### config.mk
export PLATFORM = ihp-sg13g2
export DESIGN_NAME = seven_seg_scan_ctrl
export DESIGN_NICKNAME = d
export VERILOG_FILES = /design/src/rtl/seven_seg_pkg.sv /design/src/rtl/seven_seg_scan_ctrl_hex2seg.sv /design/src/rtl/seven_seg_scan_ctrl.sv
export SDC_FILE = /design/constraint.sdc
export NUM_CORES = 1
export LEC_CHECK = 0
export BUFFER_PORTS_ARGS = -buffer_cell sg13g2_buf_2
export CORE_UTILIZATION = 53
export CTS_CLUSTER_SIZE = 5
export DETAILED_ROUTE_END_ITERATION = 10
export PLACE_DENSITY = 0.89
export RECOVER_POWER = 100
export SLEW_MARGIN = 30
export SYNTH_ARGS = -nofsm -noshare
export SYNTH_HDL_FRONTEND = slang
export SYNTH_SLANG_ARGS = --single-unit
### constraint.sdc
create_clock -name clk -period 1.2 [get_ports clk]
set_input_delay 0.18 -clock clk [delete_from_list [all_inputs] [get_ports clk]]
set_output_delay 0.18 -clock clk [all_outputs]
set_load 0.02 [all_outputs]
### src/rtl/seven_seg_pkg.sv
// Shared constants for the eight-digit seven-segment scan controller: digit count,
// active-low hex glyph table, reset display value and the register-set layout (SEG_BLINK_EN adds a mask).
package seven_seg_pkg;

    localparam int NUM_DIGITS = 8;
    localparam int DIGIT_W    = 3;

    localparam logic [31:0] RESET_NUM = 32'hAA5555AA;

    // Entry n is the active-low {g,f,e,d,c,b,a} glyph for hex value n; entry 15 is listed first.
    localparam logic [15:0][6:0] HEX_SEG_N = {
        7'h0E, 7'h06, 7'h21, 7'h46,   // F E d C
        7'h03, 7'h08, 7'h10, 7'h00,   // b A 9 8
        7'h78, 7'h02, 7'h12, 7'h19,   // 7 6 5 4
        7'h30, 7'h24, 7'h79, 7'h40    // 3 2 1 0
    };

    typedef struct packed {
        logic [31:0] num;
        logic [7:0]  point;
        logic [7:0]  blank;
`ifdef SEG_BLINK_EN
        logic [7:0]  mask;
`endif
    } disp_set_t;

    function automatic disp_set_t reset_set();
        disp_set_t r;
        r     = '0;
        r.num = RESET_NUM;
        return r;
    endfunction

endpackage

### src/rtl/seven_seg_scan_ctrl_hex2seg.sv
// Combinational hex nibble to active-low seven-segment pattern, dp carried as the MSB.
module hex2seg
    import seven_seg_pkg::*;
(
    input  logic [3:0] nibble_i,
    input  logic       dp_i,
    output logic [7:0] seg_n_o
);

    assign seg_n_o = {~dp_i, HEX_SEG_N[nibble_i]};

endmodule

### src/rtl/seven_seg_scan_ctrl.sv
// Time-multiplexed 8-digit seven-segment driver with a shadow register set committed only at
// frame boundaries so a frame never mixes old and new digits. Optional blinking under SEG_BLINK_EN.
module seven_seg_scan_ctrl
    import seven_seg_pkg::*;
#(
    parameter int SCAN_DIV     = 50000,
    parameter int BLINK_FRAMES = 64
)
(
    input  logic        clk,
    input  logic        rst,
    input  logic        load,
    input  logic [31:0] disp_num,
    input  logic [7:0]  point,
    input  logic [7:0]  blank,
`ifdef SEG_BLINK_EN
    input  logic [7:0]  blink_mask,
`endif
    output logic        pending,
    output logic        frame_tick,
    output logic [7:0]  AN,
    output logic [7:0]  SEGMENT
);

    if (SCAN_DIV < 2 || SCAN_DIV > 65535 || BLINK_FRAMES < 1 || BLINK_FRAMES > 65535) begin : g_bad_param
        $error("seven_seg_scan_ctrl: SCAN_DIV or BLINK_FRAMES out of range");
    end

    localparam logic [15:0]        PRESC_LAST = 16'(SCAN_DIV - 1);
    localparam logic [DIGIT_W-1:0] LAST_DIGIT = DIGIT_W'(NUM_DIGITS - 1);

    logic [15:0]        presc_q, presc_d;
    logic [DIGIT_W-1:0] digit_q, digit_d;
    logic               presc_tc;
    logic               pending_q, pending_d;
    disp_set_t          active_q, active_d;
    disp_set_t          shadow_q, shadow_d;
    disp_set_t          load_set;
    logic [7:0]         an_q, an_d;
    logic [7:0]         seg_q, seg_d;
    logic [3:0]         cur_nibble;
    logic               cur_dp;
    logic               cur_dark;
    logic [7:0]         glyph_n;

    always_comb begin
        presc_tc   = (presc_q == PRESC_LAST);
        frame_tick = presc_tc && (digit_q == LAST_DIGIT);
        presc_d    = presc_tc ? 16'd0 : presc_q + 16'd1;
        digit_d    = presc_tc ? digit_q + 3'd1 : digit_q;
    end

    always_comb begin
        load_set       = '0;
        load_set.num   = disp_num;
        load_set.point = point;
        load_set.blank = blank;
`ifdef SEG_BLINK_EN
        load_set.mask  = blink_mask;
`endif
    end

    // A load landing on the frame boundary bypasses the shadow so it is not delayed a whole frame.
    always_comb begin
        active_d  = active_q;
        shadow_d  = shadow_q;
        pending_d = pending_q;
        if (load) begin
            shadow_d = load_set;
            if (frame_tick) begin
                active_d  = load_set;
                pending_d = 1'b0;
            end else begin
                pending_d = 1'b1;
            end
        end else if (frame_tick && pending_q) begin
            active_d  = shadow_q;
            pending_d = 1'b0;
        end
    end

`ifdef SEG_BLINK_EN
    localparam logic [15:0] FRAME_LAST = 16'(BLINK_FRAMES - 1);

    logic [15:0] frame_cnt_q, frame_cnt_d;
    logic        blink_off_q, blink_off_d;

    always_comb begin
        frame_cnt_d = frame_cnt_q;
        blink_off_d = blink_off_q;
        if (frame_tick) begin
            if (frame_cnt_q == FRAME_LAST) begin
                frame_cnt_d = 16'd0;
                blink_off_d = ~blink_off_q;
            end else begin
                frame_cnt_d = frame_cnt_q + 16'd1;
            end
        end
    end

    always_ff @(posedge clk) begin
        if (rst) begin
            frame_cnt_q <= 16'd0;
            blink_off_q <= 1'b0;
        end else begin
            frame_cnt_q <= frame_cnt_d;
            blink_off_q <= blink_off_d;
        end
    end

    assign cur_dark = active_q.blank[digit_q] | (blink_off_q & active_q.mask[digit_q]);
`else
    assign cur_dark = active_q.blank[digit_q];
`endif

    assign cur_nibble = active_q.num[{digit_q, 2'b00} +: 4];
    assign cur_dp     = active_q.point[digit_q];

    hex2seg u_hex2seg (
        .nibble_i (cur_nibble),
        .dp_i     (cur_dp),
        .seg_n_o  (glyph_n)
    );

    always_comb begin
        an_d  = 8'hFF;
        seg_d = 8'hFF;
        if (!cur_dark) begin
            an_d  = ~(8'h01 << digit_q);
            seg_d = glyph_n;
        end
    end

    always_ff @(posedge clk) begin
        if (rst) begin
            presc_q   <= 16'd0;
            digit_q   <= '0;
            pending_q <= 1'b0;
            active_q  <= reset_set();
            shadow_q  <= '0;
            an_q      <= 8'hFF;
            seg_q     <= 8'hFF;
        end else begin
            presc_q   <= presc_d;
            digit_q   <= digit_d;
            pending_q <= pending_d;
            active_q  <= active_d;
            shadow_q  <= shadow_d;
            an_q      <= an_d;
            seg_q     <= seg_d;
        end
    end

    assign pending = pending_q;
    assign AN      = an_q;
    assign SEGMENT = seg_q;

endmodule

Yosys cells after proc, flatten, opt, wreduce, memory -nomap -nowiden
Memory sizes are Yosys's and may differ from the RTL's. A register that Yosys moved wholly into a read port is not among the register bits.
Cells that the tools add are included.
{"block": "classes", "n_addsub": 2, "order_cmp": 2, "n_eq_ne": 3, "shift": 2, "muxes": 11, "n_bitwise": 2, "n_reduce_logical": 6}
{"operator": "48-bit 2-to-1 mux", "n": 3}
{"operator": "32-bit by 6-bit indexed part select with 4-bit output", "n": 1}
{"operator": "16-bit by 1-bit adder with 16-bit output, second input constant", "n": 1}
{"operator": "16-bit == test, second input constant", "n": 1}
{"operator": "8-bit inverter", "n": 1}
{"operator": "1-bit by 3-bit left shift with 8-bit output, first input constant", "n": 1}
{"operator": "7-bit 2-to-1 mux", "n": 1}
{"operator": "1-bit binary-select mux with 3-bit select", "n": 2}
{"operator": "4-bit by 5-bit less-than comparator with 1-bit output, second input constant", "n": 1}
{"operator": "1-bit 2-to-1 mux", "n": 5}
{"operator": "3-bit by 4-bit less-than comparator with 1-bit output, second input constant", "n": 1}
{"operator": "2-bit OR reduction", "n": 2}
{"operator": "3-bit by 1-bit adder with 3-bit output, second input constant", "n": 1}
{"operator": "3-bit == test, second input constant", "n": 1}
{"operator": "1-bit logical AND", "n": 2}
{"operator": "2-bit by 1-bit inequality test with 1-bit output, second input constant", "n": 1}
{"operator": "2-bit AND reduction", "n": 1}
{"operator": "2-bit nonzero test", "n": 1}
{"operator": "1-bit inverter", "n": 1}
{"block": "word_totals", "regBits": 132, "romBits": 112, "input_bits": 51, "elab_cells": 40, "memories": 1}
{"name": "(name not given)", "depth": 16, "word_bits": 7, "rd": 1, "rd_clocked_by_memory_dff": 1, "wr": 0, "line": "seven_seg_scan_ctrl_hex2seg.sv:10", "rtl": "assign seg_n_o = {~dp_i, HEX_SEG_N[nibble_i]};"}

Depth between registers and ports, before layout
Gate-level depths: netlist of the first run.
{"block": "logic_depth", "depth_word": 5, "ltp_mapped": 9, "ltp_nobuf": 5}

Hierarchy
From an unflattened synthesis of the first run, not the netlist that was laid out.
{"block": "unflattened", "cells_unflattened": 575, "area_unflattened_um2": 11681.1}
{"mod": "seven_seg_scan_ctrl", "n_inst": 1, "cells_per_inst": 540, "area_each_um2": 11276.5}
{"mod": "hex2seg", "n_inst": 1, "cells_per_inst": 35, "area_each_um2": 404.6}

Worst setup path before layout of the first run
No wires, ideal clock.
{"block": "synth_timing", "kind": "flip-flop to flip-flop", "startpoint": "reg digit_q[1]", "endpoint": "reg seg_q[3], in the netlist SEGMENT[3]", "setup_time_ns": 0.119, "arrival_ns": 1.095, "t_required_ns": 1.081, "path_slack_ns": -0.014, "path_stages_with_launch": 8, "n_path_buf": 2, "cell_sequence": "dfrbpq_1 -> buf_8 -> mux4_1 -> mux2_1 -> buf_2 -> inv_1 -> mux4_1 -> or2_1"}
{"block": "synth_via", "elab_chain_len": 3, "word_cells_on_any_way": 4, "classes_between": "shift (1); mux (2); reduce/logical (1)"}
{"element": "from (decl)", "line": "seven_seg_scan_ctrl.sv:33", "rtl": "logic [DIGIT_W-1:0] digit_q, digit_d;"}
{"element": "from (signal assigned)", "line": "seven_seg_scan_ctrl.sv:145", "rtl": "digit_q <= digit_d;"}
{"element": "parallel branches: the longest is 3 deep, another holds 32-bit by 6-bit indexed part select with 4-bit output"}
{"element": "to (decl)", "line": "seven_seg_scan_ctrl.sv:40", "rtl": "logic [7:0] seg_q, seg_d;"}
Parallel ways; which one is timed is not known. The select of a mux whose other input is x is not followed.
A chain may end at the register's enable or synchronous reset.

Worst setup path in the final report of the first run
{"block": "layout_timing", "startpoint": "reg presc_q[0]", "endpoint": "reg pending_q, in the netlist pending"}
{"block": "layout_via", "elab_chain_len": 4, "word_cells_on_any_way": 6, "classes_between": "eq/ne (1); mux (2); reduce/logical (3)"}
{"element": "from (decl)", "line": "seven_seg_scan_ctrl.sv:32", "rtl": "logic [15:0] presc_q, presc_d;"}
{"element": "from (signal assigned)", "line": "seven_seg_scan_ctrl.sv:144", "rtl": "presc_q <= presc_d;"}
{"element": "16-bit == test (*)", "line": "seven_seg_scan_ctrl.sv:47", "rtl": "presc_tc = (presc_q == PRESC_LAST);"}
{"element": "1-bit logical AND (*)", "line": "seven_seg_scan_ctrl.sv:48", "rtl": "frame_tick = presc_tc && (digit_q == LAST_DIGIT);"}
{"element": "1-bit 2-to-1 mux / 1-bit logical AND (equally long branches)", "line": "seven_seg_scan_ctrl.sv:70, seven_seg_scan_ctrl.sv:76"}
{"element": "1-bit 2-to-1 mux / 2-bit nonzero test (equally long branches)"}
{"element": "to (signal assigned)", "line": "seven_seg_scan_ctrl.sv:146", "rtl": "pending_q <= pending_d;"}
{"element": "to (decl)", "line": "seven_seg_scan_ctrl.sv:35", "rtl": "logic pending_q, pending_d;"}
Mark *: on every way between the ends. The rest lies on a longest branch, timed or not.

==> results.txt, run 1 <==
----------------------------------------------------
[Timing]
  Final worst path period share ... 1.21
  Setup slack after layout ... -252 ps
  Fin Hold WS ... 21.6 ps
  Total of endpoints with negative setup slack in the final report ... 81
  Final Hold Viols ... 0
  Transition at the pin with the smallest max-transition slack ... 211 ps
  Final count of pins violating max slew ... 0
  Slew Limit Headroom ... 0.916
  Minimum clock period after layout ... 1450 ps
  Max-fanout violation count ... 1
  Fmax ... 688 MHz
  Unrepaired setup endpoints after global routing ... yes
  Layout Skew ... 10.1 ps

[Clock network]
  Clock transition time at the flip-flop clock pins of the worst setup and hold paths ... 30 ps
  Clock latency on the worst-skew pair ... 370 ps
  Total CTS buffers ... 49
  Sinks on the clock net ... 132
  Maximum level of the CTS H-tree ... 5
  Buffer cell driving the clock tree root ... buf_8
  CTS tree ... done
  Buffer depth of the longest clock path ... 3

[Critical path]
  Crit start category ... flop
  Worst Reg2Reg Path Length in Cells ... 14
  Crit-path slowest cell ... dfrbpq_1
  CP Class ... reg -> reg
  Critical path capture point type ... flop
  CP Max Fanout ... 2
  Cell breakdown of the critical path ... buf_2 > and4_1 > buf_2 > nand3_1 > nor2_2 > buf_1 > buf_1 > buf_1 > buf_1 > buf_1 > buf_1 > buf_1 > buf_1 > nor3_1
  Most common cell type on the critical path ... buf_1
  CP Data Arrival Time ... 1690 ps
  Worst EP required ... 1440 ps
  Slowest stage delay, CP ... 200 ps

[Floorplanning]
  Starting density of the core ... 0.544
  Number of core rows ... 38
  N_taps ... 0
  Die Y-Extent ... 182 µm
  X dimension of the die ... 182 µm
  I/O pin count ... 69
  Core ar. ... 21000 µm²
  Die Outline Area ... 33100 µm²

[GRT]
  First-pass GRT wire length ... 42800 µm
  Number of global-route vias before repair ... 5507
  Antenna violations before repair ... 0
  Gr ovfl total ... 0
  Combined global-route utilization of all metal layers ... 0.116
  Pin count of the biggest net entering global routing ... 17

[Final layout]
  Diode insertion count for antenna repair ... 0
  Syn-to-layout area delta ... 39.7%
  Final net count ... 941
  Proportion of layout cells with a drive suffix above 1 ... 0.240
  Post-Layout Inst Area ... 16000 µm²

[Drt]
  Total length of routed wires ... 31700 µm
  Number of detailed-routing iterations run before antenna repair ... 4
  Top layer in use ... Metal5
  Routed len/inst ... 35.5 µm
  Iteration-0 DRC count of the detailed router ... 472
  Remaining antenna violation count after routing ... 0
  Metal3 layer wire length in the routed design ... 11600 µm
  Number of vias per cell ... 6.36
  Number of remaining DRC errors ... 0
  Routed length on Metal4 ... 3710 µm
  WL Metal2 ... 16300 µm
  Via total after detailed routing ... 5671

[Placement]
  Count of input and output buffers ... 68
  Placer's final routability congestion estimate ... 0.497
  Post-detailed-placement cell area ... 13100 µm²
  HPWL after detailed placement ... 16000 µm
  Worst setup timing slack at the placement stage ... -67.6 ps

[Yosys]
  Number of library cell types mapped by synthesis ... 33
  Flop and latch count out of synthesis ... 132
  Leading register cell type out of synthesis ... dfrbpq_1
  Count of mapped cells out of synthesis ... 543
  Sequential share of the synthesized area ... 0.565
  Number of warnings issued by yosys ... 1
  Avg Cell Area, Syn ... 21.1 µm²
  Synthesized cell area ... 11400 µm²

[Run]
  Max cap viols ... 0

[Status]
  Run status ... finished, violations left
  Violated checks ... fanout limit, setup timing

[Power]
  Total power divided by cell area ... 763 nW/µm²
  Largest voltage drop on the vdd net ... 16.4 mV
  Reported leakage power ... 479 nW

[Min path]
  Worst hold-check path type ... in -> reg
  Depth of the worst hold-timing path ... 3

----------------------------------------------------
==> placed cells by master (no fill, tap or decap), types with 2 or more instances in the layout <==
| master | Yosys | routed |
|---|---|---|
| tiehi | 1 | 132 |
| dfrbpq_1 | 132 | 128 |
| buf_2 | 6 | 86 |
| buf_1 | 23 | 78 |
| mux2_1 | 60 | 58 |
| buf_8 | 3 | 53 |
| nor2b_1 | 54 | 50 |
| nand2_1 | 43 | 40 |
| nand2b_1 | 37 | 36 |
| a21oi_1 | 40 | 35 |
| buf_16 | 5 | 28 |
| or2_1 | 22 | 21 |
| nor2_1 | 27 | 20 |
| nand3_1 | 13 | 13 |
| mux4_1 | 13 | 13 |
| mux2_2 | 9 | 11 |
| xor2_1 | 10 | 10 |
| dlygate4sd3_1 | 0 | 9 |
| o21ai_1 | 8 | 8 |
| xnor2_1 | 8 | 8 |
| nor2_2 | 0 | 7 |
| inv_1 | 4 | 7 |
| a21oi_2 | 1 | 6 |
| nor2b_2 | 0 | 4 |
| dfrbpq_2 | 0 | 4 |
| and4_1 | 3 | 3 |
| nand2_2 | 0 | 3 |
| nor4_2 | 2 | 3 |
| nand4_1 | 3 | 3 |
| and2_2 | 0 | 2 |
| and2_1 | 4 | 2 |
| buf_4 | 5 | 2 |
==> power breakdown <==
group / switching, mW / total [mW] / internal, mW
Clock: 1.79 / 5.75 / 3.96
Sequential: 0.0232 / 5.98 / 5.95
Combinational: 0.275 / 0.474 / 0.199
==> metal layers <==
metal,GRT usage,vias to the layer above
Metal1,-,2516
Metal2,0.321,2769
Metal3,0.149,383
Metal4,0.0189,3
Metal5,0,-
==> critical path: cells and delay by family, from the launching register on <==
kind                   cells  cell delay, ps
AND/OR/NAND/NOR            4             370
flip-flops                 1             200
buffers and inverters     10             740
==> path summary, 6_finish.rpt <==
check                                  start      endpoint  slack (ps)
worst min-delay path            disp_num[15]  shadow_q[31]          20
worst min register to register   shadow_q[2]   shadow_q[2]         310
worst max register to register    presc_q[0]       pending        -250
worst max-delay path              presc_q[0]       pending        -250
==> registers in the layout (all words and copies together), names as in the netlist <==
| name | flops |
|---|---|
| digit_q | 3 |
| presc_q | 16 |
| SEGMENT | 8 |
| active_q | 48 |
| AN | 8 |
| shadow_q | 48 |
| pending | 1 |
==> cell usage after synthesis (8+ instances only) <==
cell type	instances	area (µm²)
dfrbpq_1	132	6470
xnor2_1	8	116
nand3_1	13	118
or2_1	22	200
mux4_1	13	495
nor2b_1	54	490
mux2_1	60	1090
nand2b_1	37	336
a21oi_1	40	363
nor2_1	27	196
buf_1	23	167
nand2_1	43	312
xor2_1	10	145
mux2_2	9	180
o21ai_1	8	72.6
==> logic make-up after synthesis <==
group	synth area share
buffers and inverters	0.0542
other	0.000634
flip-flops	0.565
AND/OR/NAND/NOR	0.162
AO/OA/AOI/OAI	0.0414
XOR/XNOR	0.0228
multiplexers	0.154
==> stage by stage <==
step | util | instances | TNS (ps) | power, mW
after floorplan | - | 674 | 0 | 6.24
after global placement | 0.625 | 782 | 0 | 6.37
after detailed placement | 0.625 | 782 | -569 | 6.39
after CTS | 0.732 | 865 | -3960 | 12.0
after global routing | 0.760 | 892 | -17350 | 12.4
final | 0.760 | 892 | -11520 | 12.2
==> what timing repair did <==
action / in CTS / in global routing
gates resized for setup: 64 / 53
setup endpoints to repair: 72 / 81
endpoints found under the hold margin: 1 / 8
hold buffers: 1 / 8
setup buffers: 29 / 24
pin swaps: 12 / 20
==> cell type report <==
class / count / area, µm²
fill: 731 / 5040
clock inverter: 4 / 21.8
multi-input combinational: 363 / 4460
tie: 132 / 958
clock buffer: 49 / 1500
timing repair buffer: 207 / 2540
sequential: 132 / 6470
inverter: 5 / 34.5
No activity file was read; power rests on OpenSTA's default activity.
==> run 2: changes to the inputs <==
--- a/config.mk
+++ b/config.mk
@@ -5,11 +5,12 @@
 export SDC_FILE = /design/constraint.sdc
 export NUM_CORES = 1
 export LEC_CHECK = 0
+export ABC_AREA = 1
 export BUFFER_PORTS_ARGS = -buffer_cell sg13g2_buf_2
-export CORE_UTILIZATION = 53
+export CORE_UTILIZATION = 52
 export CTS_CLUSTER_SIZE = 5
 export DETAILED_ROUTE_END_ITERATION = 10
-export PLACE_DENSITY = 0.89
+export PLACE_DENSITY = 0.88
 export RECOVER_POWER = 100
 export SLEW_MARGIN = 30
 export SYNTH_ARGS = -nofsm -noshare
==> results.txt, run 2 <==
----------------------------------------------------
[Status]
  Run status ... finished, violations left
  Violated checks ... fanout limit, setup timing

[Yosys]
  Top cells by area, synth ... dfrbpq_1 58%, nor2_1 7.6%, o21ai_1 5.2%
  Number of warnings issued by yosys ... 1
  Leading register cell type out of synthesis ... dfrbpq_1
  Leading area contributor after synthesis ... dfrbpq_1
  Sequential share of the synthesized area ... 0.579
  Count of mapped cells out of synthesis ... 697
  Dominant cell by count in the synthesized netlist ... dfrbpq_1
  Leading post-synthesis cells by instance count ... 132 x dfrbpq_1, 117 x nor2_1, 68 x inv_1
  Synthesized cell area ... 11200 µm²
  Area share of the largest cell type after synthesis ... 0.579
  Flop and latch count out of synthesis ... 132
  Number of library cell types mapped by synthesis ... 29
  Avg Cell Area, Syn ... 16.0 µm²

[Final layout]
  Proportion of layout cells with a drive suffix above 1 ... 0.288
  Post-Layout Inst Area ... 16700 µm²
  Final net count ... 1124
  Registers with the most flip-flops ... active_q (48), shadow_q (48), presc_q (16)
  Diode insertion count for antenna repair ... 0
  Finished Layout Cells ... 1075
  Number of fill cells in the layout ... 660
  Commonest cells after routing, fill and taps aside ... 132 x tiehi, 129 x buf_1, 127 x dfrbpq_1, 83 x nor2_1, 69 x buf_2
  Syn-to-layout area delta ... 49.9%
  Most common cell after layout, fill and taps aside ... tiehi

[Critical path]
  CP Max Fanout ... 3
  Crit-path slowest cell ... nand4_1
  Worst EP required ... 1020 ps
  Worst Reg2Reg Path Length in Cells ... 9
  Cell class contributing the biggest share of worst-path delay ... simple AND/OR/NAND/NOR gates
  Crit start category ... flop
  Reg2reg setup slack ... -420 ps
  Path length in cells of the critical path ... 8
  Number of buffer and inverter instances along the worst setup path ... 3
  Most common cell type on the critical path ... nand4_1
  Cell breakdown of the critical path ... inv_2 > nand4_1 > nor4_2 > nand4_1 > nor2_1 > inv_1 > nor3_2 > buf_2
  CP Data Arrival Time ... 1490 ps
  Worst Setup SP ... presc_q[11]
  Worst reg2reg startpoint ... digit_q[0]
  Critical register-to-register path endpoint ... SEGMENT[5]
  CP Class ... reg -> out
  Slowest stage delay, CP ... 200 ps
  Critical path capture point type ... output port
  Setup crit end ... frame_tick

[Drt]
  Number of detailed-routing iterations run before antenna repair ... 5
  Number of remaining DRC errors ... 0
  Via total after detailed routing ... 6934
  Total length of routed wires ... 34400 µm
  Number of vias per cell ... 6.45
  Remaining antenna violation count after routing ... 0
  Iteration-0 DRC count of the detailed router ... 740
  Routed len/inst ... 32.0 µm

[Timing]
  Final worst path period share ... 1.39
  Unrepaired setup endpoints after global routing ... yes
  Fin Hold WS ... 42.0 ps
  Transition at the pin with the smallest max-transition slack ... 271 ps
  Total of endpoints with negative setup slack in the final report ... 83
  Setup slack after layout ... -474 ps
  Final Hold Viols ... 0
  Slew Limit Headroom ... 0.892
  Fmax ... 598 MHz
  Max-fanout violation count ... 1
  Final count of pins violating max slew ... 0
  Minimum clock period after layout ... 1670 ps
  Layout Skew ... 18.5 ps

[Floorplanning]
  N_taps ... 0
  I/O pin count ... 69
  Number of core rows ... 38
  Core ar. ... 21000 µm²
  X dimension of the die ... 182 µm
  Die Outline Area ... 32900 µm²
  Starting density of the core ... 0.533
  Die Y-Extent ... 182 µm

[Placement]
  Count of input and output buffers ... 68
  Number of cells in the design after placement ... 988
  HPWL after detailed placement ... 15900 µm
  Placer's final routability congestion estimate ... 0.496
  Post-detailed-placement cell area ... 13600 µm²

[GRT]
  Combined global-route utilization of all metal layers ... 0.104
  Pin count of the biggest net entering global routing ... 17
  Number of global-route vias before repair ... 5951
  First-pass GRT wire length ... 39300 µm
  Antenna violations before repair ... 0
  Gr ovfl total ... 0

[Min path]
  Worst hold-check path type ... in -> reg

[Clock network]
  Clock transition time at the flip-flop clock pins of the worst setup and hold paths ... 30 ps
  Clock latency on the worst-skew pair ... 380 ps
  CTS tree ... done
  Buffer depth of the longest clock path ... 3
  Total CTS buffers ... 49
  Buffer cell driving the clock tree root ... buf_8
  Maximum level of the CTS H-tree ... 5
  Sinks on the clock net ... 132
  Number of hold-repair buffers added at the cts stage ... 0

[Power]
  Reported leakage power ... 446 nW
  Sum of internal, switching and leakage power ... 12.3 mW
  Largest voltage drop on the vdd net ... 14.8 mV
  Total power divided by cell area ... 736 nW/µm²

[Run]
  Max cap viols ... 0

----------------------------------------------------
## run 2: cell types whose count changed after synthesis, sizes merged, moves of 13 or more
cell	previous run	this run
a21oi	41	19
inv	5	72
mux2	69	0
mux4	13	0
nand2b	37	55
nand3	13	38
nor2	27	118
nor2b	54	28
nor3	1	41
o21ai	8	64
or2	22	0
## run 2: layer usage
metal	GRT usage	wire [µm]	vias up
Metal5	0	211	-
Metal4	0.0182	5100	32
Metal3	0.144	12500	639
Metal2	0.273	16600	3267
Metal1	-	-	2996
## run 2: cell families (layout without fill, tap and decap cells)
group / after synthesis / in the layout / share of synthesized area
AND/OR/NAND/NOR: 346 / 346 / 0.260
flip-flops: 132 / 132 / 0.579
other: 1 / 132 / 0.000650
XOR/XNOR: 1 / 1 / 0.00130
AO/OA/AOI/OAI: 108 / 108 / 0.0947
buffers and inverters: 109 / 356 / 0.0639
## run 2: worst reg2reg max path, stage delays in order (launching register included)
cell	delay [ps]
dfrbpq_2	250
inv_4	50
nor2_2	160
inv_2	80
o21ai_1	180
nor4_2	100
nor2_2	160
nand2_2	110
xnor2_1	130
o21ai_1	210
## run 2: area by class of cell
class	instances	area, µm²	area share
clock inverters	4	21.8	0.00130
tie cells	132	958	0.0573
inverters	72	490	0.0293
repair buffers	231	2700	0.161
multi-input cells	455	4580	0.274
flip-flops and latches	132	6480	0.387
clock buffers	49	1500	0.0899
## run 2: what timing repair did
item	in CTS	in global routing
endpoints found under the hold margin	0	0
resized for setup	50	170
pin swaps	14	59
gates cloned	0	0
setup buffers	10	28
setup endpoints to repair	78	83
## run 2: worst min-delay path by stage
stage	endpoint	slack, ps	from	depth (start not counted)
final	shadow_q[27]	40	disp_num[11]	3
after global routing	shadow_q[27]	20	disp_num[11]	3
after CTS	shadow_q[17]	30	disp_num[1]	3
after detailed placement	active_q[46]	280	active_q[46]	2
after global placement	active_q[46]	280	active_q[46]	2
after floorplan	presc_q[0]	250	presc_q[0]	1
## run 2: per-stage QoR
stage	utilization	TNS [ps]	setup slack, ps
after floorplan	-	-88.2	-50.3
after global placement	0.649	-4340	-104
after detailed placement	0.649	-8370	-207
after CTS	0.736	-7070	-351
after global routing	0.798	-33230	-606
final	0.798	-23760	-474
## run 2: where the power goes
part           switching (mW)  internal (mW)  total (mW)
Sequential             0.0264           5.97        5.99
Clock                    1.81           3.96        5.77
Combinational           0.332          0.212       0.544
